This run uses the IHP SG13G2 PDK with a modified .lib file. The gates' delay, capacitance and power values were changed, so the results differ from those of the original IHP SG13G2. The other PDK files (.lef, .gds, wire RC) are unchanged.

## src/rtl/aes_round_sequencer_pkg.sv

```systemverilog
// Shared definitions for the byte-serial AES round sequencer.
package aes_round_sequencer_pkg;

  localparam int AES_BLOCK_BYTES = 16;
  localparam int AES_MAX_ROUNDS  = 14;
  localparam int CYC_W           = 6;
  localparam int RND_W           = $clog2(AES_MAX_ROUNDS + 1);

  typedef enum logic [2:0] {
    ST_IDLE  = 3'd0,
    ST_LOAD  = 3'd1,
    ST_GAP   = 3'd2,
    ST_ROUND = 3'd3,
    ST_DRAIN = 3'd4
  } seq_state_t;

  // True in the states where a byte enters the datapath.
  function automatic logic is_inject(seq_state_t s);
    return (s == ST_LOAD) || (s == ST_ROUND);
  endfunction

endpackage

```

## src/rtl/aes_round_sequencer_window_counter.sv

```systemverilog
// Window position counter: counts 0..ROUND_LAT-1 from each window's byte 0.
// Exposes the next position so the sequencer can register its outputs
// against the cycle they describe.
module aes_round_sequencer_window_counter
  import aes_round_sequencer_pkg::*;
#(
  parameter int ROUND_LAT = 18
) (
  input  logic             clock,
  input  logic             reset,
  input  logic             clear,
  output logic [CYC_W-1:0] cyc_nxt,
  output logic             terminal,
  output logic             byte_last
);

  localparam logic [CYC_W-1:0] CYC_LAST  = CYC_W'(ROUND_LAT - 1);
  localparam logic [CYC_W-1:0] BYTE_LAST = CYC_W'(AES_BLOCK_BYTES - 1);

  logic [CYC_W-1:0] cyc;

  assign terminal  = (cyc == CYC_LAST);
  assign byte_last = (cyc == BYTE_LAST);

  // Restart on clear, wrap after the last cycle of a window, else advance.
  always_comb begin
    cyc_nxt = cyc + CYC_W'(1);
    if (clear || terminal) begin
      cyc_nxt = '0;
    end
  end

  // Window position register.
  always_ff @(posedge clock or posedge reset) begin
    if (reset) begin
      cyc <= '0;
    end else begin
      cyc <= cyc_nxt;
    end
  end

endmodule

```

## src/rtl/aes_round_sequencer.sv

```systemverilog
// Control sequencer for the byte-serial AES round datapath: admits one
// 16-byte block, loops each round back through the datapath and drives
// frame sync, MixColumns bypass and key-schedule selects.
//
//   state    | meaning
//   ---------+-----------------------------------------------------------
//   ST_IDLE  | waiting for start; all outputs low
//   ST_LOAD  | round 1 window: plaintext bytes 0..15 enter from the input
//   ST_GAP   | window cycles 16..ROUND_LAT-1, nothing injected
//   ST_ROUND | round 2..NR window: feedback bytes 0..15 re-enter
//   ST_DRAIN | final round output emerging: 16 ciphertext bytes
//
// Reset release is expected to be synchronous to clock upstream.
module aes_round_sequencer
  import aes_round_sequencer_pkg::*;
#(
  parameter int NR        = 10,
  parameter int ROUND_LAT = 18
) (
  input  logic             clock,
  input  logic             reset,
  input  logic             start,
  output logic             busy,
  output logic             in_ready,
  output logic             load_sel,
  output logic             inject,
  output logic             sr_frame,
  output logic             mc_bypass,
  output logic [RND_W-1:0] round,
  output logic [3:0]       byte_idx,
  output logic [RND_W-1:0] ark_round,
  output logic             ark_valid,
  output logic             out_valid,
  output logic             done
);

  localparam logic [RND_W-1:0] NR_L      = RND_W'(NR);
  localparam logic [CYC_W-1:0] BYTE_LAST = CYC_W'(AES_BLOCK_BYTES - 1);

  seq_state_t       state, state_nxt;
  logic [RND_W-1:0] rnd, rnd_nxt;
  logic [CYC_W-1:0] cyc_nxt;
  logic             terminal, byte_last, win_clear, inj_nxt;

  // The window counter is held at 0 while idle and restarted when a new
  // block follows the done cycle directly.
  assign win_clear = (state == ST_IDLE) || ((state == ST_DRAIN) && byte_last);
  assign inj_nxt   = is_inject(state_nxt);

  aes_round_sequencer_window_counter #(
    .ROUND_LAT (ROUND_LAT)
  ) u_window (
    .clock     (clock),
    .reset     (reset),
    .clear     (win_clear),
    .cyc_nxt   (cyc_nxt),
    .terminal  (terminal),
    .byte_last (byte_last)
  );

  // Next state and round; windows advance strictly on the counter wrap so
  // round spacing is exactly ROUND_LAT.
  always_comb begin
    state_nxt = state;
    rnd_nxt   = rnd;
    case (state)
      ST_IDLE: begin
        if (start) begin
          state_nxt = ST_LOAD;
          rnd_nxt   = RND_W'(1);
        end
      end
      ST_LOAD, ST_ROUND, ST_GAP: begin
        if (terminal) begin
          if (rnd == NR_L) begin
            state_nxt = ST_DRAIN;
          end else begin
            state_nxt = ST_ROUND;
            rnd_nxt   = rnd + RND_W'(1);
          end
        end else if ((state != ST_GAP) && byte_last) begin
          state_nxt = ST_GAP;
        end
      end
      ST_DRAIN: begin
        if (byte_last) begin
          if (start) begin
            state_nxt = ST_LOAD;
            rnd_nxt   = RND_W'(1);
          end else begin
            state_nxt = ST_IDLE;
            rnd_nxt   = '0;
          end
        end
      end
      default: begin
        state_nxt = ST_IDLE;
        rnd_nxt   = '0;
      end
    endcase
  end

  // State register plus outputs decoded from the state being entered, so
  // every output is a flop aligned with the cycle it describes.
  always_ff @(posedge clock or posedge reset) begin
    if (reset) begin
      state     <= ST_IDLE;
      rnd       <= '0;
      busy      <= 1'b0;
      in_ready  <= 1'b0;
      load_sel  <= 1'b0;
      inject    <= 1'b0;
      sr_frame  <= 1'b0;
      mc_bypass <= 1'b0;
      round     <= '0;
      byte_idx  <= '0;
      ark_round <= '0;
      ark_valid <= 1'b0;
      out_valid <= 1'b0;
      done      <= 1'b0;
    end else begin
      state     <= state_nxt;
      rnd       <= rnd_nxt;
      busy      <= (state_nxt != ST_IDLE);
      in_ready  <= (state_nxt == ST_LOAD);
      load_sel  <= (state_nxt == ST_LOAD);
      inject    <= inj_nxt;
      sr_frame  <= inj_nxt && (cyc_nxt == '0);
      mc_bypass <= inj_nxt && (rnd_nxt == NR_L);
      round     <= rnd_nxt;
      byte_idx  <= inj_nxt ? cyc_nxt[3:0] : 4'd0;
      ark_valid <= (state_nxt == ST_ROUND) || (state_nxt == ST_DRAIN);
      if (state_nxt == ST_ROUND) begin
        ark_round <= rnd_nxt - RND_W'(1);
      end else if (state_nxt == ST_DRAIN) begin
        ark_round <= NR_L;
      end else begin
        ark_round <= '0;
      end
      out_valid <= (state_nxt == ST_DRAIN);
      done      <= (state_nxt == ST_DRAIN) && (cyc_nxt == BYTE_LAST);
    end
  end

endmodule

```

## config.mk

```make
export PLATFORM = ihp-sg13g2
export DESIGN_NAME = aes_round_sequencer
export DESIGN_NICKNAME = d
export VERILOG_FILES = /design/src/rtl/aes_round_sequencer_pkg.sv /design/src/rtl/aes_round_sequencer_window_counter.sv /design/src/rtl/aes_round_sequencer.sv
export SDC_FILE = /design/constraint.sdc
export NUM_CORES = 1
export LEC_CHECK = 0
export BUFFER_PORTS_ARGS = -buffer_cell sg13g2_buf_4
export CAP_MARGIN = 25
export CELL_PAD_IN_SITES_DETAIL_PLACEMENT = 0
export CELL_PAD_IN_SITES_GLOBAL_PLACEMENT = 1
export CORE_UTILIZATION = 44
export DETAILED_ROUTE_END_ITERATION = 8
export LIB_FILES = /design/modified/sg13g2_stdcell_typ_1p20V_25C.lib
export PLACE_DENSITY_LB_ADDON = 0.05
export SYNTH_ARGS = -nofsm -noshare
export SYNTH_HDL_FRONTEND = slang
export SYNTH_SLANG_ARGS = --single-unit
export TNS_END_PERCENT = 30
```

## constraint.sdc

```tcl
create_clock -name clock -period 1.55 [get_ports clock]
set_clock_uncertainty 0.1 [all_clocks]
set_input_delay 0.0775 -clock clock [delete_from_list [all_inputs] [get_ports clock]]
set_output_delay 0.0775 -clock clock [all_outputs]
set_load 0.02 [all_outputs]
```

## ihp-sg13g2_excerpts/config.mk

```make
# From ihp-sg13g2/config.mk (excerpt)
# The design's config.mk overrides what is set with ?=.
export DONT_USE_CELLS += \
sg13g2_lgcp_1 \
sg13g2_sighold \
sg13g2_slgcp_1 \
sg13g2_dfrbp_2
export IO_PLACER_V ?= Metal2
export IO_PLACER_H ?= Metal3
export CORE_MARGIN ?= 17.5
export PLACE_DENSITY ?= 0.65
export MIN_ROUTING_LAYER    ?= Metal2
export MAX_ROUTING_LAYER    ?= Metal5
```

## ihp-sg13g2_excerpts/tech.lef

```lef
# From ihp-sg13g2/lef/sg13g2_tech.lef (excerpt)
LAYER Metal2
  TYPE ROUTING ;
  DIRECTION VERTICAL ;
  PITCH 0.48 ;
  WIDTH 0.20 ;
END Metal2
LAYER Metal3
  TYPE ROUTING ;
  DIRECTION HORIZONTAL ;
  PITCH 0.42 ;
  WIDTH 0.20 ;
END Metal3
LAYER Metal4
  TYPE ROUTING ;
  DIRECTION VERTICAL ;
  PITCH 0.48 ;
  WIDTH 0.20 ;
END Metal4
LAYER Metal5
  TYPE ROUTING ;
  DIRECTION HORIZONTAL ;
  PITCH 0.42 ;
  WIDTH 0.20 ;
END Metal5
# From ihp-sg13g2/lef/sg13g2_stdcell.lef (excerpt)
SITE CoreSite
  CLASS CORE ;
  SIZE 0.48 BY 3.78 ;
END CoreSite
```

## ihp-sg13g2_excerpts/setRC.tcl

```tcl
# From ihp-sg13g2/setRC.tcl (excerpt)
# kohm/um and pF/um, for estimates until the routed wires are extracted.
set_layer_rc -layer Metal2 -resistance 2.53519E-03 -capacitance 1.69121E-04
set_layer_rc -layer Metal3 -resistance 1.54329E-03 -capacitance 1.82832E-04
set_layer_rc -layer Metal4 -resistance 6.31424E-04 -capacitance 1.66454E-04
set_layer_rc -layer Metal5 -resistance 6.84051E-04 -capacitance 8.57431E-05
set_wire_rc -signal -resistance 2.07259E-03 -capacitance 1.73072E-04
set_wire_rc -clock -resistance 2.48603E-03 -capacitance 1.44812E-04
```

## ihp-sg13g2_excerpts/modified/cells.lib

```liberty
/* Modified .lib (not the original IHP SG13G2 values) */
/* An excerpt, not the whole library; the values are the modified ones that the flow read. Cells:
   for some kinds of gate, the type with the most total area after synthesis (run 1). Some cells of
   the worst setup path after layout (run 1) are included. Delay tables are given for some arcs of
   that path, cut to the rows and columns near its slews and loads. Where several tables fit an
   arc's edges, the slowest sets its delay; tables that set no delay on this path are left out. The
   other tables are samples, cut to their first index points. Other cells, attributes and tables are
   omitted. */
/* /design/modified/sg13g2_stdcell_typ_1p20V_25C.lib (modified) */
library (sg13g2_stdcell_typ_1p20V_25C) {
  delay_model : table_lookup;
  capacitive_load_unit (1,pf);
  leakage_power_unit : "1pW";
  time_unit : "1ns";
  voltage_unit : "1V";
  input_threshold_pct_fall : 50;
  input_threshold_pct_rise : 50;
  nom_voltage : 1.2;
  output_threshold_pct_fall : 50;
  output_threshold_pct_rise : 50;
  slew_lower_threshold_pct_fall : 20;
  slew_lower_threshold_pct_rise : 20;
  slew_upper_threshold_pct_fall : 80;
  slew_upper_threshold_pct_rise : 80;
  power_lut_template (POWER_7x7ds1) {
    variable_1 : input_transition_time;
    variable_2 : total_output_net_capacitance;
  }
  lu_table_template (TIMING_DELAY_7x7ds1) {
    variable_1 : input_net_transition;
    variable_2 : total_output_net_capacitance;
  }
  power_lut_template (passive_POWER_7x1ds1) {
    variable_1 : input_transition_time;
  }
  cell (sg13g2_a21oi_1) {
    area : 9.072;
    pin (Y) {
      direction : "output";
      function : "!((A1*A2)+B1)";
      timing () {
        related_pin : "A1";
        timing_sense : negative_unate;
        timing_type : combinational;
        cell_rise (TIMING_DELAY_7x7ds1) {
          index_1 ("0.0186, 0.0966, 0.174");
          index_2 ("0.001, 0.0234");
          values ( \
            "0.0422192, 0.160833", \
            "0.065383, 0.190046", \
            "0.0780629, 0.214607" \
          );
        }
      }
    }
    pin (A1) {
      direction : "input";
      capacitance : 0.00364684;
    }
    pin (A2) {
      direction : "input";
      capacitance : 0.00368988;
    }
    pin (B1) {
      direction : "input";
      capacitance : 0.00348273;
    }
  }
  cell (sg13g2_a221oi_1) {
    area : 14.5152;
    cell_leakage_power : 113.656;
    pin (Y) {
      direction : "output";
      function : "!((A1*A2)+(B1*B2)+C1)";
    }
    pin (A1) {
      direction : "input";
      capacitance : 0.00358953;
    }
    pin (A2) {
      direction : "input";
      capacitance : 0.00363299;
    }
    pin (B1) {
      direction : "input";
      capacitance : 0.00353868;
    }
    pin (B2) {
      direction : "input";
      capacitance : 0.00365491;
    }
    pin (C1) {
      direction : "input";
      capacitance : 0.00345564;
    }
  }
  cell (sg13g2_and2_1) {
    area : 9.072;
    cell_leakage_power : 83.9421;
    pin (X) {
      direction : "output";
      function : "(A*B)";
      timing () {
        related_pin : "A";
        timing_sense : positive_unate;
        timing_type : combinational;
        cell_rise (TIMING_DELAY_7x7ds1) {
          index_1 ("0.0186, 0.0966");
          index_2 ("0.001, 0.0234, 0.039");
          values ( \
            "0.0563529, 0.11482, 0.151967", \
            "0.0837141, 0.143008, 0.180091" \
          );
        }
      }
    }
    pin (A) {
      direction : "input";
      capacitance : 0.00322905;
    }
    pin (B) {
      direction : "input";
      capacitance : 0.00322087;
    }
  }
  cell (sg13g2_buf_1) {
    area : 7.2576;
    pin (X) {
      direction : "output";
      function : "A";
      timing () {
        related_pin : "A";
        timing_sense : positive_unate;
        timing_type : combinational;
        cell_rise (TIMING_DELAY_7x7ds1) {
          index_1 ("0.3294, 0.6408");
          index_2 ("0.001, 0.0234");
          values ( \
            "0.126263, 0.192569", \
            "0.163453, 0.236558" \
          );
        }
      }
    }
    pin (A) {
      direction : "input";
      capacitance : 0.00215022;
    }
  }
  cell (sg13g2_buf_8) {
    area : 23.5872;
    cell_leakage_power : 270.149;
    pin (X) {
      direction : "output";
      function : "A";
    }
    pin (A) {
      direction : "input";
      capacitance : 0.00813749;
    }
  }
  cell (sg13g2_dfrbpq_1) {
    area : 48.9888;
    cell_leakage_power : 357.361;
    pin (Q) {
      direction : "output";
      function : "IQ";
      timing () {
        related_pin : "CLK";
        timing_sense : non_unate;
        timing_type : rising_edge;
        cell_fall (TIMING_DELAY_7x7ds1) {
          index_1 ("0.0186, 0.0966, 0.174");
          index_2 ("0.0234, 0.039");
          values ( \
            "0.19448, 0.22667", \
            "0.229573, 0.261891", \
            "0.25306, 0.285342" \
          );
        }
      }
    }
    pin (CLK) {
      direction : "input";
      capacitance : 0.00240962;
      internal_power () {
        rise_power (passive_POWER_7x1ds1) {
          index_1 ("0.0186, 0.0966, 0.174");
          values ( \
            "0.00773276, 0.00746235, 0.00748083" \
          );
        }
      }
    }
    pin (D) {
      direction : "input";
      capacitance : 0.00123507;
    }
    pin (RESET_B) {
      direction : "input";
      capacitance : 0.00442539;
    }
    ff (IQ,IQN) {
      clear : "RESET_B'";
      clocked_on : "CLK";
      next_state : "D";
    }
  }
  cell (sg13g2_inv_1) {
    area : 5.4432;
    cell_leakage_power : 32.1316;
    pin (Y) {
      direction : "output";
      function : "!(A)";
      timing () {
        related_pin : "A";
        timing_sense : negative_unate;
        timing_type : combinational;
        cell_rise (TIMING_DELAY_7x7ds1) {
          index_1 ("0.0186, 0.0966");
          index_2 ("0.001, 0.0234");
          values ( \
            "0.0158348, 0.0653706", \
            "0.0306717, 0.0980818" \
          );
        }
      }
      internal_power () {
        related_pin : "A";
        rise_power (POWER_7x7ds1) {
          index_1 ("0.0186, 0.0966, 0.174");
          index_2 ("0.001, 0.0234, 0.039");
          values ( \
            "0.00107804, 0.0013863, 0.00138206", \
            "0.00107772, 0.0012147, 0.00126913", \
            "0.00120799, 0.00117516, 0.00120804" \
          );
        }
      }
    }
    pin (A) {
      direction : "input";
      capacitance : 0.00321154;
    }
  }
  cell (sg13g2_mux2_1) {
    area : 18.144;
    cell_leakage_power : 209.388;
    pin (X) {
      direction : "output";
      function : "(!S*A0)+(S*A1)";
      timing () {
        related_pin : "S";
        timing_sense : negative_unate;
        timing_type : combinational;
        when : "(A0 * !A1)";
        cell_fall (TIMING_DELAY_7x7ds1) {
          index_1 ("0.174, 0.3294");
          index_2 ("0.001, 0.0234, 0.039");
          values ( \
            "0.150747, 0.202139, 0.23053", \
            "0.17455, 0.226015, 0.254328" \
          );
        }
      }
    }
    pin (A0) {
      direction : "input";
      capacitance : 0.0030308;
    }
    pin (A1) {
      direction : "input";
      capacitance : 0.00314422;
    }
    pin (S) {
      direction : "input";
      capacitance : 0.00550484;
    }
  }
  cell (sg13g2_nand3_1) {
    area : 9.072;
    cell_leakage_power : 61.9012;
    pin (Y) {
      direction : "output";
      function : "!(A*B*C)";
      timing () {
        related_pin : "A";
        timing_sense : negative_unate;
        timing_type : combinational;
        cell_rise (TIMING_DELAY_7x7ds1) {
          index_1 ("0.0186, 0.0966");
          index_2 ("0.001, 0.0234, 0.039");
          values ( \
            "0.0130655, 0.0455875, 0.0676393", \
            "0.02514, 0.0675077, 0.0902685" \
          );
        }
      }
    }
    pin (A) {
      direction : "input";
      capacitance : 0.00259179;
    }
    pin (B) {
      direction : "input";
      capacitance : 0.00270854;
    }
    pin (C) {
      direction : "input";
      capacitance : 0.00268125;
    }
  }
  cell (sg13g2_nor2_1) {
    area : 7.2576;
    cell_leakage_power : 42.291;
    pin (Y) {
      direction : "output";
      function : "!(A+B)";
      internal_power () {
        related_pin : "B";
        rise_power (POWER_7x7ds1) {
          index_1 ("0.0186, 0.0966, 0.174");
          index_2 ("0.001, 0.0234, 0.039");
          values ( \
            "0.00167468, 0.00198792, 0.0019898", \
            "0.00161214, 0.00179802, 0.00182465", \
            "0.00172767, 0.00178143, 0.00179571" \
          );
        }
      }
    }
    pin (A) {
      direction : "input";
      capacitance : 0.00310149;
    }
    pin (B) {
      direction : "input";
      capacitance : 0.00297744;
    }
  }
  cell (sg13g2_nor3_2) {
    area : 16.3296;
    pin (Y) {
      direction : "output";
      function : "!(A+B+C)";
      timing () {
        related_pin : "B";
        timing_sense : negative_unate;
        timing_type : combinational;
        cell_rise (TIMING_DELAY_7x7ds1) {
          index_1 ("0.0186, 0.0966");
          index_2 ("0.001, 0.0468, 0.078");
          values ( \
            "0.0472292, 0.196658, 0.296851", \
            "0.0651478, 0.217896, 0.318484" \
          );
        }
      }
    }
    pin (A) {
      direction : "input";
      capacitance : 0.00587488;
    }
    pin (B) {
      direction : "input";
      capacitance : 0.00586684;
    }
    pin (C) {
      direction : "input";
      capacitance : 0.00568329;
    }
  }
  cell (sg13g2_o21ai_1) {
    area : 9.072;
    cell_leakage_power : 60.7872;
    pin (Y) {
      direction : "output";
      function : "!((A1+A2)*B1)";
      timing () {
        related_pin : "A2";
        timing_sense : negative_unate;
        timing_type : combinational;
        cell_fall (TIMING_DELAY_7x7ds1) {
          index_1 ("0.0186, 0.0966");
          index_2 ("0.001, 0.0234, 0.039");
          values ( \
            "0.0212341, 0.0721834, 0.106844", \
            "0.0337854, 0.0911201, 0.126229" \
          );
        }
      }
    }
    pin (A1) {
      direction : "input";
      capacitance : 0.00310183;
    }
    pin (A2) {
      direction : "input";
      capacitance : 0.00307335;
    }
    pin (B1) {
      direction : "input";
      capacitance : 0.00295286;
    }
  }
  cell (sg13g2_or2_1) {
    area : 9.072;
    cell_leakage_power : 63.1923;
    pin (X) {
      direction : "output";
      function : "(A+B)";
    }
    pin (A) {
      direction : "input";
      capacitance : 0.00254281;
    }
    pin (B) {
      direction : "input";
      capacitance : 0.00236603;
    }
  }
  cell (sg13g2_or2_2) {
    area : 10.8864;
    pin (X) {
      direction : "output";
      function : "(A+B)";
      timing () {
        related_pin : "B";
        timing_sense : positive_unate;
        timing_type : combinational;
        cell_fall (TIMING_DELAY_7x7ds1) {
          index_1 ("0.0186, 0.0966, 0.174");
          index_2 ("0.001, 0.0468, 0.078");
          values ( \
            "0.0993775, 0.167721, 0.200372", \
            "0.129246, 0.197803, 0.230724", \
            "0.153568, 0.223356, 0.25649" \
          );
        }
      }
    }
    pin (A) {
      direction : "input";
      capacitance : 0.00252977;
    }
    pin (B) {
      direction : "input";
      capacitance : 0.00235214;
    }
  }
  cell (sg13g2_xnor2_1) {
    area : 14.5152;
    cell_leakage_power : 151.918;
    pin (Y) {
      direction : "output";
      function : "!(A^B)";
      timing () {
        related_pin : "A";
        timing_sense : non_unate;
        timing_type : combinational;
        cell_rise (TIMING_DELAY_7x7ds1) {
          index_1 ("0.0186, 0.0966, 0.174");
          index_2 ("0.001, 0.0234");
          values ( \
            "0.0446048, 0.15286", \
            "0.067189, 0.179238", \
            "0.0812187, 0.202021" \
          );
        }
      }
    }
    pin (A) {
      direction : "input";
      capacitance : 0.00607153;
    }
    pin (B) {
      direction : "input";
      capacitance : 0.00549537;
    }
  }
}
```

Results with the modified .lib:
Word-level counts from Yosys, hierarchy flattened --
Index checks and enable logic that the tools add are counted.
Operators by class: reduce and logical (&&, ||, !) cells 13, muxes and demuxes 17, equality and inequality tests 13, add/sub/neg operators 3
Operators by type and width (number):
- $mux 4 | 7
- $mux 3 | 5
- $eq 6x4->1 const B | 2
- $pmux 4 s3 | 1
- $eq 3x2->1 const B | 3
- $pmux 3 s3 | 1
- $eq 4x4->1 const B | 2
- $add 6x1->6 const B | 1
- $eq 3x1->1 const B | 2
- $eq 3x3->1 const B | 2
- $eq 6x5->1 const B | 1
- $logic_not 6->1 | 1
- $mux 6 | 1
- $logic_and 1x1->1 | 5
- $add 4x1->4 const B | 1
- $logic_or 1x1->1 | 4
- $sub 4x1->4 const B | 1
- $logic_not 3->1 | 1
- $ne 3x2->1 const B | 1
- $reduce_bool 3->1 | 1
- $reduce_or 3->1 | 1
- $mux 1 | 2
Word-level totals: bits in registers 29, output and inout bits 21, input port bits 3, logic and storage cells 59

Logic depth before layout (Yosys ltp) --
Gate-level depths: netlist (run 1).
word-level depth 8, gate-level depth with buffers 8, depth with buffers taken out 7

By module --
Synthesis (run 1) repeated with hierarchy kept, for this count alone.
Second synthesis, totals: cell total of the unflattened synthesis 125, area, all modules 2322.4 um^2
By module, submodules not included:
- aes_round_sequencer | area each 1785.3 um^2, cells an instance 97, sequential area each 1028.8 um^2, times used 1
- aes_round_sequencer_window_counter | area each 537.1 um^2, cells an instance 28, sequential area each 293.9 um^2, times used 1

Worst setup path after synthesis (run 1) --
No wires, ideal clock.
path kind register -> register, start point reg u_window.cyc[1], end point reg ark_round[3], path buffers 0, library setup time 0.122 ns, slack 0.299 ns, stages on the path, launching flop included 7, required time 1.328 ns, data arrival time 1.029 ns, period minus slack after synthesis 1.251 ns, cells stage by stage dfrbpq_1 -> or2_2 -> nor3_2 -> mux2_1 -> a221oi_1 -> or2_1 -> a221oi_1
Between the ends: elaborated cells between the ends (all ways) 15, classes of those cells add/sub (1); eq/ne (4); mux (9); reduce/logical (1)
RTL lines:
- from (decl) | RTL line aes_round_sequencer_window_counter.sv:20 | logic [CYC_W-1:0] cyc;
- from (signal assigned) | RTL line aes_round_sequencer_window_counter.sv:38 | cyc <= cyc_nxt;
- $eq 6x4->1 or $eq 6x5->1 (tied branches) | RTL line aes_round_sequencer_window_counter.sv:23, aes_round_sequencer_window_counter.sv:22
- $mux 4, on equally long branches | RTL line aes_round_sequencer.sv:86, aes_round_sequencer.sv:74
- $pmux 4 s3 (*) | RTL line aes_round_sequencer.sv:66 | case (state)
- net rnd_nxt[0] | RTL line aes_round_sequencer.sv:41 | logic [RND_W-1:0] rnd, rnd_nxt;
- $sub 4x1->4 (*) | RTL line aes_round_sequencer.sv:134 | ark_round <= rnd_nxt - RND_W'(1);
- $mux 4 (*) | RTL line aes_round_sequencer.sv:133 | if (state_nxt == ST_ROUND) begin
- to (signal assigned) | RTL line aes_round_sequencer.sv:134
- to (decl) | RTL line aes_round_sequencer.sv:31 | output logic [RND_W-1:0] ark_round,
The timed path passes the listed nets; every way through them passes the cells marked *.

Final worst setup path (run 1) --
start point reg u_window.cyc[1], end point reg ark_round[2]
Same word-level chain as after synthesis.

Use of the excerpt's cells after synthesis (run 1) --
Instances and area:
- dfrbpq_1 | number 27, area 1322.7 um^2
- nor2_1 | number 15, area 108.9 um^2
- inv_1 | number 12, area 65.3 um^2
- nand3_1 | number 7, area 63.5 um^2
- a221oi_1 | number 4, area 58.1 um^2
- mux2_1 | number 3, area 54.4 um^2
- a21oi_1 | number 5, area 45.4 um^2
- and2_1 | number 5, area 45.4 um^2
- o21ai_1 | number 5, area 45.4 um^2
- or2_1 | number 5, area 45.4 um^2
- xnor2_1 | number 3, area 43.5 um^2
- buf_8 | number 1, area 23.6 um^2
- or2_2 | number 2, area 21.8 um^2
- nor3_2 | number 1, area 16.3 um^2
- buf_1 | number 2, area 14.5 um^2
- other types (13) | number 40, area 424.6 um^2
- total | number 137, area 2398.6 um^2

Cell delays on the worst setup path of the routed design (run 1) --
With extracted wires. A load is pins plus wire; the timer also models wire resistance, so a delay can differ from the table's value at that load.
Start of the path: path kind register -> register, clock arrival at the launching flip-flop 0.1757 ns
Arcs:
- dfrbpq_1 | timing arc CLK to Q, transitions rise to fall, wire delay to the input 0.0000 ns, input slew 0.0416 ns, output load 0.0241 pF, arc delay 0.2061 ns
- or2_2 | timing arc B to X, transitions fall to fall, wire delay to the input 0.0001 ns, input slew 0.0741 ns, output load 0.0158 pF, arc delay 0.1427 ns
- nor3_2 | timing arc B to Y, transitions fall to rise, wire delay to the input 0.0002 ns, input slew 0.0441 ns, output load 0.0336 pF, arc delay 0.1600 ns
- mux2_1 | timing arc S to X, transitions rise to fall, wire delay to the input 0.0003 ns, input slew 0.1740 ns, output load 0.0051 pF, arc delay 0.1600 ns
- a221oi_1 | timing arc B1 to Y, transitions fall to rise, wire delay to the input 0.0000 ns, input slew 0.0314 ns, output load 0.0276 pF, arc delay 0.3044 ns
- buf_1 | timing arc A to X, transitions rise to rise, wire delay to the input 0.0004 ns, input slew 0.3566 ns, output load 0.0041 pF, arc delay 0.1387 ns
- o21ai_1 | timing arc A2 to Y, transitions rise to fall, wire delay to the input 0.0000 ns, input slew 0.0370 ns, output load 0.0044 pF, arc delay 0.0321 ns
- a21oi_1 | timing arc A1 to Y, transitions fall to rise, wire delay to the input 0.0000 ns, input slew 0.0248 ns, output load 0.0027 pF, arc delay 0.0529 ns
End of the path: data arrival time 1.3738 ns, required time 1.5148 ns, slack 0.1410 ns

Results with the modified .lib:
==> results of run 1 <==
power by group:
part | total (uW) | internal [uW] | switching [uW]
logic | 718 | 301 | 417
clock network | 235 | 108 | 127
registers | 994 | 885 | 109
total | 1950 | 1290 | 653
worst reg2reg max path, delay by kind of cell, from the launching register on:
family | cells | stage delay, ns
AO/OA/AOI/OAI | 3 | 0.38
AND/OR/NAND/NOR | 2 | 0.30
flip-flops | 1 | 0.21
multiplexers | 1 | 0.16
buffers and inverters | 1 | 0.14
flip-flops by register name (all words and copies together) (netlist names):
signal and flops:
u_window.cyc 6, ark_round 4, byte_idx 4, rnd 4
state 2, ark_valid 1, busy 1, done 1
load_sel 1, mc_bypass 1, out_valid 1, sr_frame 1
through the flow:
stage	setup WS (ns)	util
3_3_place_gp	0.226	0.522
3_5_place_dp	0.149	0.522
4_1_cts	0.122	0.537
5_1_grt	0.0406	0.537
6_report	0.141	0.537
2_1_floorplan	0.299	-
logic make-up after synthesis:
logic type,Yosys count,share of synthesized area
xor+xnor,6,0.0363
flops,27,0.551
mux,3,0.0227
simple gates,70,0.274
compound gates,16,0.0726
buf+inv,15,0.0431
metal layers:
metal   GRT usage  vias up
Metal1          -      563
Metal2      0.114      461
Metal3     0.0934        8
Metal4          0        0
Metal5          0        -
how the worst max path moves through the flow:
stage                          from            to  slack (ns)
finish              u_window.cyc[1]  ark_round[2]        0.14
global route        u_window.cyc[2]  ark_round[2]        0.04
CTS                 u_window.cyc[1]  ark_round[2]        0.12
detailed placement  u_window.cyc[1]  ark_round[2]        0.15
global placement    u_window.cyc[1]  ark_round[3]        0.23
floorplan           u_window.cyc[1]  ark_round[3]        0.30
cells in the mapped netlist, drive strengths merged:
cell type	count
or4	2
nand2	5
dfrbpq	27
a221oi	4
nor4	5
a21oi	5
nand3b	4
buf	3
nand3	7
nor3	9
mux2	3
xor2	3
and3	2
nand4	1
and2	5
o21ai	5
xnor2	3
inv	12
nand2b	3
nor2	15
a21o	2
nor2b	5
or2	7
cell type report:
type,instances,area share
flip-flops and latches,27,0.467
multi-input cells,95,0.343
repair buffers,31,0.138
clock buffers,6,0.0288
inverters,12,0.0230
==> results by group, run 1 <==
Synth
  – Net Count, Synth: 140
  – Area leader, netlist: dfrbpq_1
  – Share of the synthesized area in the top cell type: 0.551
  – Syn Std Cell Area: ~2400 um2
  – Library cells used by synthesis: 28
  – Ranking of synthesized cells by area: dfrbpq_1 55%, nor2_1 4.5%, nor3_1 3.0%
  – YS warnings: 1
  – Sequential area share after synthesis: 0.551
  – FF+latch count, synth: 27
  – Mapped Cells: between 100 and 150
  – Syn_area_per_cell: 17.5 um2

Timing
  – Slew headroom: 0.858
  – Min Tclk post-route: around 1.4 ns
  – FMAX: approximately 710 MHz
  – Worst hold margin: 0.0477 ns
  – Final Cycle Share: 0.909
  – Max Slew Vio Count: 0
  – Setup-failing EPs final: 0
  – Setup TNS: 0 ns
  – RSZ-0062 raised after global routing: false
  – Slew @ Worst Pin: roughly 0.36 ns
  – Max-fanout violation count: 0
  – Final Hold Vio Count: 0

Routing
  – DRC: 0
  – Post-route antenna net violation count: 0
  – DRT iter0 DRCs: between 60 and 70
  – DR WL Metal3: ~2100 um
  – Top sig layer: Metal4
  – Vias: 1032
  – WL Metal2: between 1500 and 2000 um
  – Metal4 wire length: approximately 43 um
  – Total wire length: roughly 4000 um
  – Routed vias/inst: between 6 and 7
  – Pre-Repair DR Iteration Count: 4
  – Routed WL per cell: approximately 24 um

Finish
  – Commonest cells after routing, fill and taps aside: 28 x buf_4, 27 x dfrbpq_1, 15 x nor2_1
  – Syn-to-layout area delta: 18.2%
  – Nets@finish: between 150 and 200
  – Sequential cell area: roughly 1300 um2
  – Finished Cell Area: 2830 um2
  – Diode count: 0
  – Share of layout cells above drive strength 1: 0.199
  – FILL cells: around 310
  – Multi-input combinational cell area: 973 um2
  – Layout Cells excl Fill: approximately 170
  – Commonest non-fill, non-tap cell in the layout: buf_4

Setup path
  – CP Class: register to register
  – CP max FO: 8
  – Stages on worst setup path: 7
  – Crit-path max cell delay: 0.30 ns
  – Cell family with most CP delay: compound AO/OA/AOI/OAI gates
  – Worst reg2reg endpoint: ark_round[2]
  – Crit path buf inv count: 1
  – CP cell instances: or2_2 -> nor3_2 -> mux2_1 -> a221oi_1 -> buf_1 -> o21ai_1 -> a21oi_1
  – Setup crit end kind: register
  – R2r startpoint: u_window.cyc[1]
  – Flop2flop setup slack: about 0.14 ns
  – Setup crit start kind: register
  – Worst R2R Path Depth: 7
  – Slowest-stage cell, CP: a221oi_1
  – Crit path DAT: between 1 and 1.5 ns
  – WP data required: between 1.5 and 2 ns

Floorplan
  – Initial Util: 0.455
  – Die Width: 109 um
  – I/O Pins: 24
  – Chip height: around 110 um
  – Core ar.: around 5300 um2
  – Well tap count: 0
  – Rows: 19
  – Die footprint: 11800 um2

Place
  – Port buffer count: 23
  – Dpl cell area: around 2800 um2
  – Final HPWL DP: roughly 3200 um
  – Placed insts: approximately 170
  – RD Place Congestion: ~0.5

Clock tree
  – Inserted Clock Buffers: 5
  – CTS clk-pin slew, worst paths: around 0.04 ns
  – Post-CTS Setup Inserts: 0
  – CTS root buffer: buf_4
  – Cts hold-fix bufs: 0
  – Htree depth: 2
  – Longest Clk Path Bufs: 2
  – Clk sinks: 27
  – Clock tree from TritonCTS: done
  – Resized cells post-CTS: 0
  – Worst-Skew Late Latency: roughly 0.18 ns

Global routing
  – GRT Total Usage: 0.0512
  – Initial antenna violation count: 0
  – Total gr overflow: 0
  – Number of global-route vias before repair: ~1200
  – First-pass GRT wire length: 6880 um
  – Pin count of the biggest net entering global routing: 9

Power and ir drop
  – Cell leakage power: 0.109 uW
  – Pwr Total: slightly below 2000 uW
  – PwrDens: ~700 nW/um2
  – Peak supply drop: 3.43 mV

Job
  – Max Cap Viol: 0

Worst hold path
  – Worst min path class: input port to asynchronous set/reset pin

Outcome
  – Status: finished clean
Power figures use the tool's default switching activity.
==> run 2: changes to the inputs <==
- PLACE_DENSITY: not set -> 0.91
- PLACE_DENSITY_LB_ADDON: 0.05 -> not set
- SYNTH_HIERARCHICAL: not set -> 1
Results with the modified .lib:
==> run 2 against run 1 <==
Power is 30% lower. Via count fell by 4.6%. Worst setup slack got worse by 0.0032 ns. Sequential share of layout area is 1.5 points higher. Critical endpoint is now ark_round[3]. Combinational power is 53% lower. Sequential power fell by 20%. Maximum frequency shrank 0.23%. Synthesized cell count shrank 8.8%. Clock power fell by 3%. Global-route usage is 0.057 points higher. Critical path type unchanged.
==> results by group, run 2 <==
Clock tree
  – Inserted Clock Buffers: 5 (unchanged)
  – Clk sinks: 27 (unchanged)
  – CTS clk-pin slew, worst paths: 0.04 ns (about the same)
  – Clock tree from TritonCTS: done
  – Longest Clk Path Bufs: 2 (unchanged)
  – Worst-Skew Late Latency: 0.18 ns (about the same)
  – Post-CTS Setup Inserts: 0 (unchanged)
  – CTS root buffer: buf_4
  – Htree depth: 2 (unchanged)

Timing
  – FMAX: 708 MHz (-0.23%)
  – Setup TNS: 0 ns (unchanged)
  – Slew headroom: 0.894 (+0.0366)
  – RSZ-0062 raised after global routing: false
  – Final Cycle Share: 0.911 (+0.00207)
  – Max Slew Vio Count: 0 (unchanged)
  – Max-fanout violation count: 0 (unchanged)
  – Slew @ Worst Pin: 0.265 ns (-0.0918 ns)
  – Setup-failing EPs final: 0 (unchanged)
  – Min Tclk post-route: 1.41 ns (+0.00320 ns)
  – Final Hold Vio Count: 0 (unchanged)
  – Worst setup margin: 0.138 ns (-0.00320 ns)

Setup path
  – Setup crit start kind: register
  – Slowest-stage cell, CP: a221oi_1
  – Crit-path max cell delay: 0.26 ns (-0.04 ns)
  – CP Class: register to register
  – WP data required: 1.52 ns (about the same)
  – CP cell instances: nand4_1 -> nor2b_1 -> and2_1 -> nor4_2 -> a221oi_1 -> nand4_1 -> xnor2_1 -> o21ai_1
  – Crit path buf inv count: 0 (-1)
  – CP max FO: 6 (-2)
  – Crit path DAT: 1.38 ns (about the same)
  – Cell family with most CP delay: simple AND/OR/NAND/NOR gates
  – Setup crit end kind: register
  – Critical Path Most Common Cell: nand4_1

Finish
  – Largest reg by FF count: u_window/cyc
  – Finished Cell Area: 2740 um2 (-3.2%)
  – Syn-to-layout area delta: 18.1% (about the same)
  – Diode count: 0 (unchanged)
  – Share of layout cells above drive strength 1: 0.215 (+0.0164)
  – Commonest non-fill, non-tap cell in the layout: buf_4
  – Largest register FFs: 6 (unchanged)
  – Post-layout util: 0.560 (+0.0227)
  – Commonest cells after routing, fill and taps aside: 28 x buf_4, 27 x dfrbpq_1, 12 x inv_1
  – Nets@finish: 162 (-7.4%)

Place
  – RD Place Congestion: 0.455 (-6.6%)
  – Final HPWL DP: 2980 um (-8.3%)
  – Port buffer count: 23 (unchanged)
  – DP Worst Slack: 0.186 ns (+0.0372 ns)
  – Dpl cell area: 2650 um2 (-3.9%)

Power and ir drop
  – Cell leakage power: 0.0985 uW (-10%)
  – Power share of the clock group: 0.168 (+0.047)
  – PwrDens: 497 nW/um2 (-28%)
  – Switching share of total power: 0.276 (-0.0595)
  – Combinational share of power: 0.246 (-0.123)
  – Peak supply drop: 2.28 mV (-34%)
  – NetSw: 377 uW (-42%)
  – Power Internal: 987 uW (-24%)
  – Sequential share of power: 0.586 (+0.076)
  – Pwr Total: 1360 uW (-30%)

Synth
  – YS warnings: 4 (+3)
  – Ranking of synthesized cells by area: dfrbpq_1 57%, and2_1 3.5%, inv_1 2.8%
  – Sequential area share after synthesis: 0.570 (+0.0181)
  – FF+latch count, synth: 27 (unchanged)
  – Area leader, netlist: dfrbpq_1
  – Library cells used by synthesis: 28 (unchanged)
  – Syn Std Cell Area: 2320 um2 (-3.2%)
  – Count leader, synth: dfrbpq_1
  – Syn_area_per_cell: 18.6 um2 (+6.1%)
  – Net Count, Synth: 128 (-8.6%)
  – Mapped Cells: 125 (-8.8%)
  – Share of the synthesized area in the top cell type: 0.570 (+0.0181)
  – Dominant synthesized flop cell: dfrbpq_1
  – Synth cell count leaders: 27 x dfrbpq_1, 12 x inv_1, 9 x and2_1

Outcome
  – Status: finished clean

Floorplan
  – I/O Pins: 24 (unchanged)
  – Die footprint: 11600 um2 (-2.2%)
  – Die Width: 108 um (-1.1%)
  – Chip height: 108 um (-1.1%)
  – Well tap count: 0 (unchanged)
  – Rows: 18 (-1)
  – Initial Util: 0.474 (+0.0193)
  – Core ar.: 4900 um2 (-7.1%)

Worst hold path
  – Worst min path class: input port to asynchronous set/reset pin

Global routing
  – Initial antenna violation count: 0 (unchanged)
  – Pin count of the biggest net entering global routing: 9 (unchanged)
  – GRT Total Usage: 0.0518 (+0.000573)
  – Total gr overflow: 0 (unchanged)
  – Number of global-route vias before repair: 1012 (-12%)
  – First-pass GRT wire length: 6290 um (-8.5%)

Routing
  – DRT iter0 DRCs: 73 (+14%)
  – Pre-Repair DR Iteration Count: 4 (unchanged)
  – Vias: 985 (-4.6%)
  – Post-route antenna net violation count: 0 (unchanged)
  – Routed vias/inst: 6.23 (+3.3%)
  – Routed WL per cell: 24.2 um (+2.3%)
  – DRC: 0 (unchanged)
  – Total wire length: 3830 um (-5.5%)

Job
  – Max Cap Viol: 0 (unchanged)
==> run 2: changes by cell type after synthesis, sizes merged, moves of 3 or more <==
cell   previous run  this run
and2              5         9
nand3             7         2
nor2             15         8
nor3              9         6
nor4              5         9
or2               7         1
==> run 2: through the flow <==
stage          cells  hold slack, ns
5_1_grt          158          0.0495
2_1_floorplan    125           0.156
3_3_place_gp     151           0.129
3_5_place_dp     151           0.128
4_1_cts          158          0.0430
6_report         158          0.0486
==> run 2: kinds of logic after synthesis <==
group                  Yosys count  share of synthesized area
AND/OR/NAND/NOR                 60                      0.261
buffers and inverters           16                     0.0547
multiplexers                     1                    0.00781
XOR/XNOR                         6                     0.0375
AO/OA/AOI/OAI                   15                     0.0695
flip-flops                      27                      0.570
==> run 2: path summary, 6_finish.rpt <==
kind,start,end,slack [ns],cells past startpoint
worst max register to register,u_window/cyc[0],ark_round[3],0.14,8
max in group asynchronous,reset,mc_bypass,1.02,3
worst min register to register,state[2],state[0],0.21,1
worst min-delay path,reset,u_window/cyc[4],0.05,2
min in group clock,state[2],state[0],0.21,1
worst max-delay path,u_window/cyc[0],ark_round[3],0.14,8
==> run 2: power groups by stage <==
stage                     clock network (uW)  logic [uW]  registers [uW]
after CTS                                241         338             800
after global placement                     0         325             801
after global routing                     268         371             808
final                                    229         336             799
after detailed placement                   0         336             808
after floorplan                            0         192             832
==> run 2: cell type report <==
class | count | area [um2]
fillers | 262 | 2160
flip-flops and latches | 27 | 1320
multi-input cells | 82 | 873
repair buffers | 31 | 401
clock buffers | 6 | 81.6
inverters | 12 | 65.3
==> run 2: what timing repair did <==
action,4_1_cts,5_1_grt
endpoints found under the hold margin,1,0
gates resized for setup,0,0
hold buffers,1,0
==> run 2: per-layer routing <==
metal	GRT usage	wire length (um)	part of all wire
Metal4	0	71	0.019
Metal2	0.138	2050	0.54
Metal5	0	0	0
Metal3	0.0769	1710	0.45
==> run 3: changes to the inputs <==
- clock period: 1.55 -> 1.3 ns (I/O delays scaled with it)
Results with the modified .lib:
==> run 3 against run 2 <==
Worst hold slack got worse by 0.00071 ns. Worst setup slack got worse by 0.052 ns. Die area did not move.
==> results by group, run 3 (same netlist as run 2, synthesis figures left out) <==
Place
  – RD Place Congestion: 0.454 (-0.15%)
  – Final HPWL DP: 3190 um (+7.1%)
  – Port buffer count: 23 (unchanged)

Routing
  – Metal4 wire length: 62 um (-13%)
  – Pre-Repair DR Iteration Count: 4 (unchanged)
  – Vias: 972 (-1.3%)
  – DRC: 0 (unchanged)
  – Total wire length: 4080 um (+6.6%)
  – Post-route antenna net violation count: 0 (unchanged)
  – Routed WL per cell: 24.9 um (+2.7%)
  – DR WL Metal3: 1780 um (+4.0%)
  – DRT iter0 DRCs: 91 (+25%)
  – WL Metal2: 2240 um (+9.5%)
  – Routed vias/inst: 5.93 (-4.9%)

Power and ir drop
  – PwrDens: 585 nW/um2 (+18%)
  – Peak supply drop: 3.41 mV (+50%)
  – Cell leakage power: 0.0962 uW (-2.3%)

Timing
  – FMAX: 824 MHz (+16%)
  – Final Hold Vio Count: 0 (unchanged)
  – Worst hold margin: 0.0479 ns (-0.000706 ns)
  – Max Slew Vio Count: 0 (unchanged)
  – Max-fanout violation count: 0 (unchanged)
  – Setup-failing EPs final: 0 (unchanged)
  – Min Tclk post-route: 1.21 ns (-0.198 ns)
  – Slew @ Worst Pin: 0.213 ns (-0.0516 ns)
  – Slew headroom: 0.915 (+0.0206)
  – Final Cycle Share: 0.934 (+0.0227)
  – RSZ-0062 raised after global routing: true

Worst hold path
  – Worst min path class: input port to asynchronous set/reset pin

Setup path
  – R2r startpoint: u_window/cyc[4]
  – Crit path DAT: 1.18 ns (-0.20 ns)
  – Setup crit end kind: register
  – Worst reg2reg endpoint: mc_bypass
  – CP max FO: 5 (-1)
  – WP data required: 1.27 ns (-0.25 ns)
  – Slowest-stage cell, CP: dfrbpq_1
  – CP Class: register to register
  – Crit-path max cell delay: 0.21 ns (-0.05 ns)
  – CP cell instances: nand2b_1 -> nor4_2 -> and3_1 -> nand2_1 -> nor4_1 -> a21oi_2 -> nor4_1 -> and2_1
  – Critical Path Most Common Cell: nor4_1
  – Flop2flop setup slack: 0.09 ns (-0.05 ns)
  – Worst R2R Path Depth: 8 (unchanged)
  – Setup crit start kind: register

Clock tree
  – CTS clk-pin slew, worst paths: 0.05 ns (about the same)
  – Inserted Clock Buffers: 5 (unchanged)
  – Htree depth: 2 (unchanged)
  – Worst-Skew Late Latency: 0.18 ns (about the same)
  – Clock tree from TritonCTS: done
  – CTS root buffer: buf_4
  – Clk sinks: 27 (unchanged)
  – Longest Clk Path Bufs: 2 (unchanged)

Global routing
  – GR peak layer: Metal2
  – Number of global-route vias before repair: 1029 (+1.7%)
  – Total gr overflow: 0 (unchanged)
  – Pin count of the biggest net entering global routing: 9 (unchanged)
  – GRT Total Usage: 0.0534 (+0.00166)
  – GR Util Metal4: 0 (unchanged)
  – Metal2 Use GR: 0.142 (+0.00424)
  – Initial antenna violation count: 0 (unchanged)
  – First-pass GRT wire length: 6570 um (+4.5%)
  – GR Layer Usage Metal3: 0.0795 (+0.00258)

Finish
  – Diode count: 0 (unchanged)
  – FILL cells: 271 (+3.4%)
  – Syn-to-layout area delta: 20.4%
  – Largest register FFs: 6 (unchanged)
  – Sequential cell area: 1320 um2 (unchanged)
  – Multi-input combinational cell area: 876 um2 (+0.42%)
  – Share of layout cells above drive strength 1: 0.232 (+0.0165)
  – Commonest cells after routing, fill and taps aside: 28 x buf_4, 27 x dfrbpq_1, 12 x inv_1
  – Largest reg by FF count: u_window/cyc
  – Post-layout util: 0.571 (+0.0107)
  – Nets@finish: 168 (+3.7%)
  – Commonest non-fill, non-tap cell in the layout: buf_4

Floorplan
  – Rows: 18 (unchanged)
  – Well tap count: 0 (unchanged)
  – Initial Util: 0.474 (unchanged)
  – Die Width: 108 um (unchanged)
  – Chip height: 108 um (unchanged)
  – Die footprint: 11600 um2 (unchanged)
  – I/O Pins: 24 (unchanged)
  – Core ar.: 4900 um2 (unchanged)

Outcome
  – Status: finished clean

Job
  – Max Cap Viol: 0 (unchanged)
==> run 3: worst max path at each step <==
stage / startpoint / endpoint / slack, ns / depth (start not counted)
global placement: u_window/cyc[0] / mc_bypass / 0.08 / 8
global route: u_window/cyc[5] / mc_bypass / -0.007 / 8
detailed placement: u_window/cyc[0] / mc_bypass / 0.05 / 8
floorplan: u_window/cyc[0] / ark_round[3] / 0.08 / 8
finish: u_window/cyc[4] / mc_bypass / 0.09 / 8
CTS: u_window/cyc[0] / mc_bypass / 0.02 / 8
==> run 3: timing repair <==
action	CTS	global route
hold buffers	1	0
endpoints found under the hold margin	1	0
gates resized for setup	0	2
endpoints found under the setup margin	0	11
setup buffers	0	1
==> run 3: critical path, delay by kind of cell (launching register included) <==
family	cells	cell delay [ns]
and+or+nand+nor	7	0.72
DFF	1	0.21
AOI/OAI and AO/OA	1	0.07
==> run 3: per-layer routing <==
| layer | vias up | part of all wire |
|---|---|---|
| Metal5 | - | 0 |
| Metal3 | 11 | 0.44 |
| Metal2 | 431 | 0.55 |
| Metal1 | 530 | - |
| Metal4 | 0 | 0.015 |
==> run 3: per-stage QoR <==
step / instances / power, uW / TNS [ns] / cell area [um2] / setup WS (ns)
after floorplan: 125 / 1220 / 0 / 2320 / 0.0803
after global placement: 156 / 1350 / 0 / 2680 / 0.0807
after detailed placement: 156 / 1360 / 0 / 2680 / 0.0453
after CTS: 163 / 1650 / 0 / 2780 / 0.0236
after global routing: 164 / 1720 / -0.00722 / 2800 / -0.00722
final: 164 / 1640 / 0 / 2800 / 0.0860
==> run 3: layout make-up <==
| class | instances | area share |
|---|---|---|
| Sequential cell | 27 | 0.473 |
| Multi-Input combinational cell | 82 | 0.313 |
| Timing Repair Buffer | 37 | 0.161 |
| Clock buffer | 6 | 0.0292 |
| Inverter | 12 | 0.0234 |
==> run 3: report_power, final <==
| group | total (uW) | internal [uW] | switching, uW |
|---|---|---|---|
| clock network | 279 | 128 | 151 |
| logic | 402 | 159 | 242 |
| registers | 955 | 892 | 62.6 |
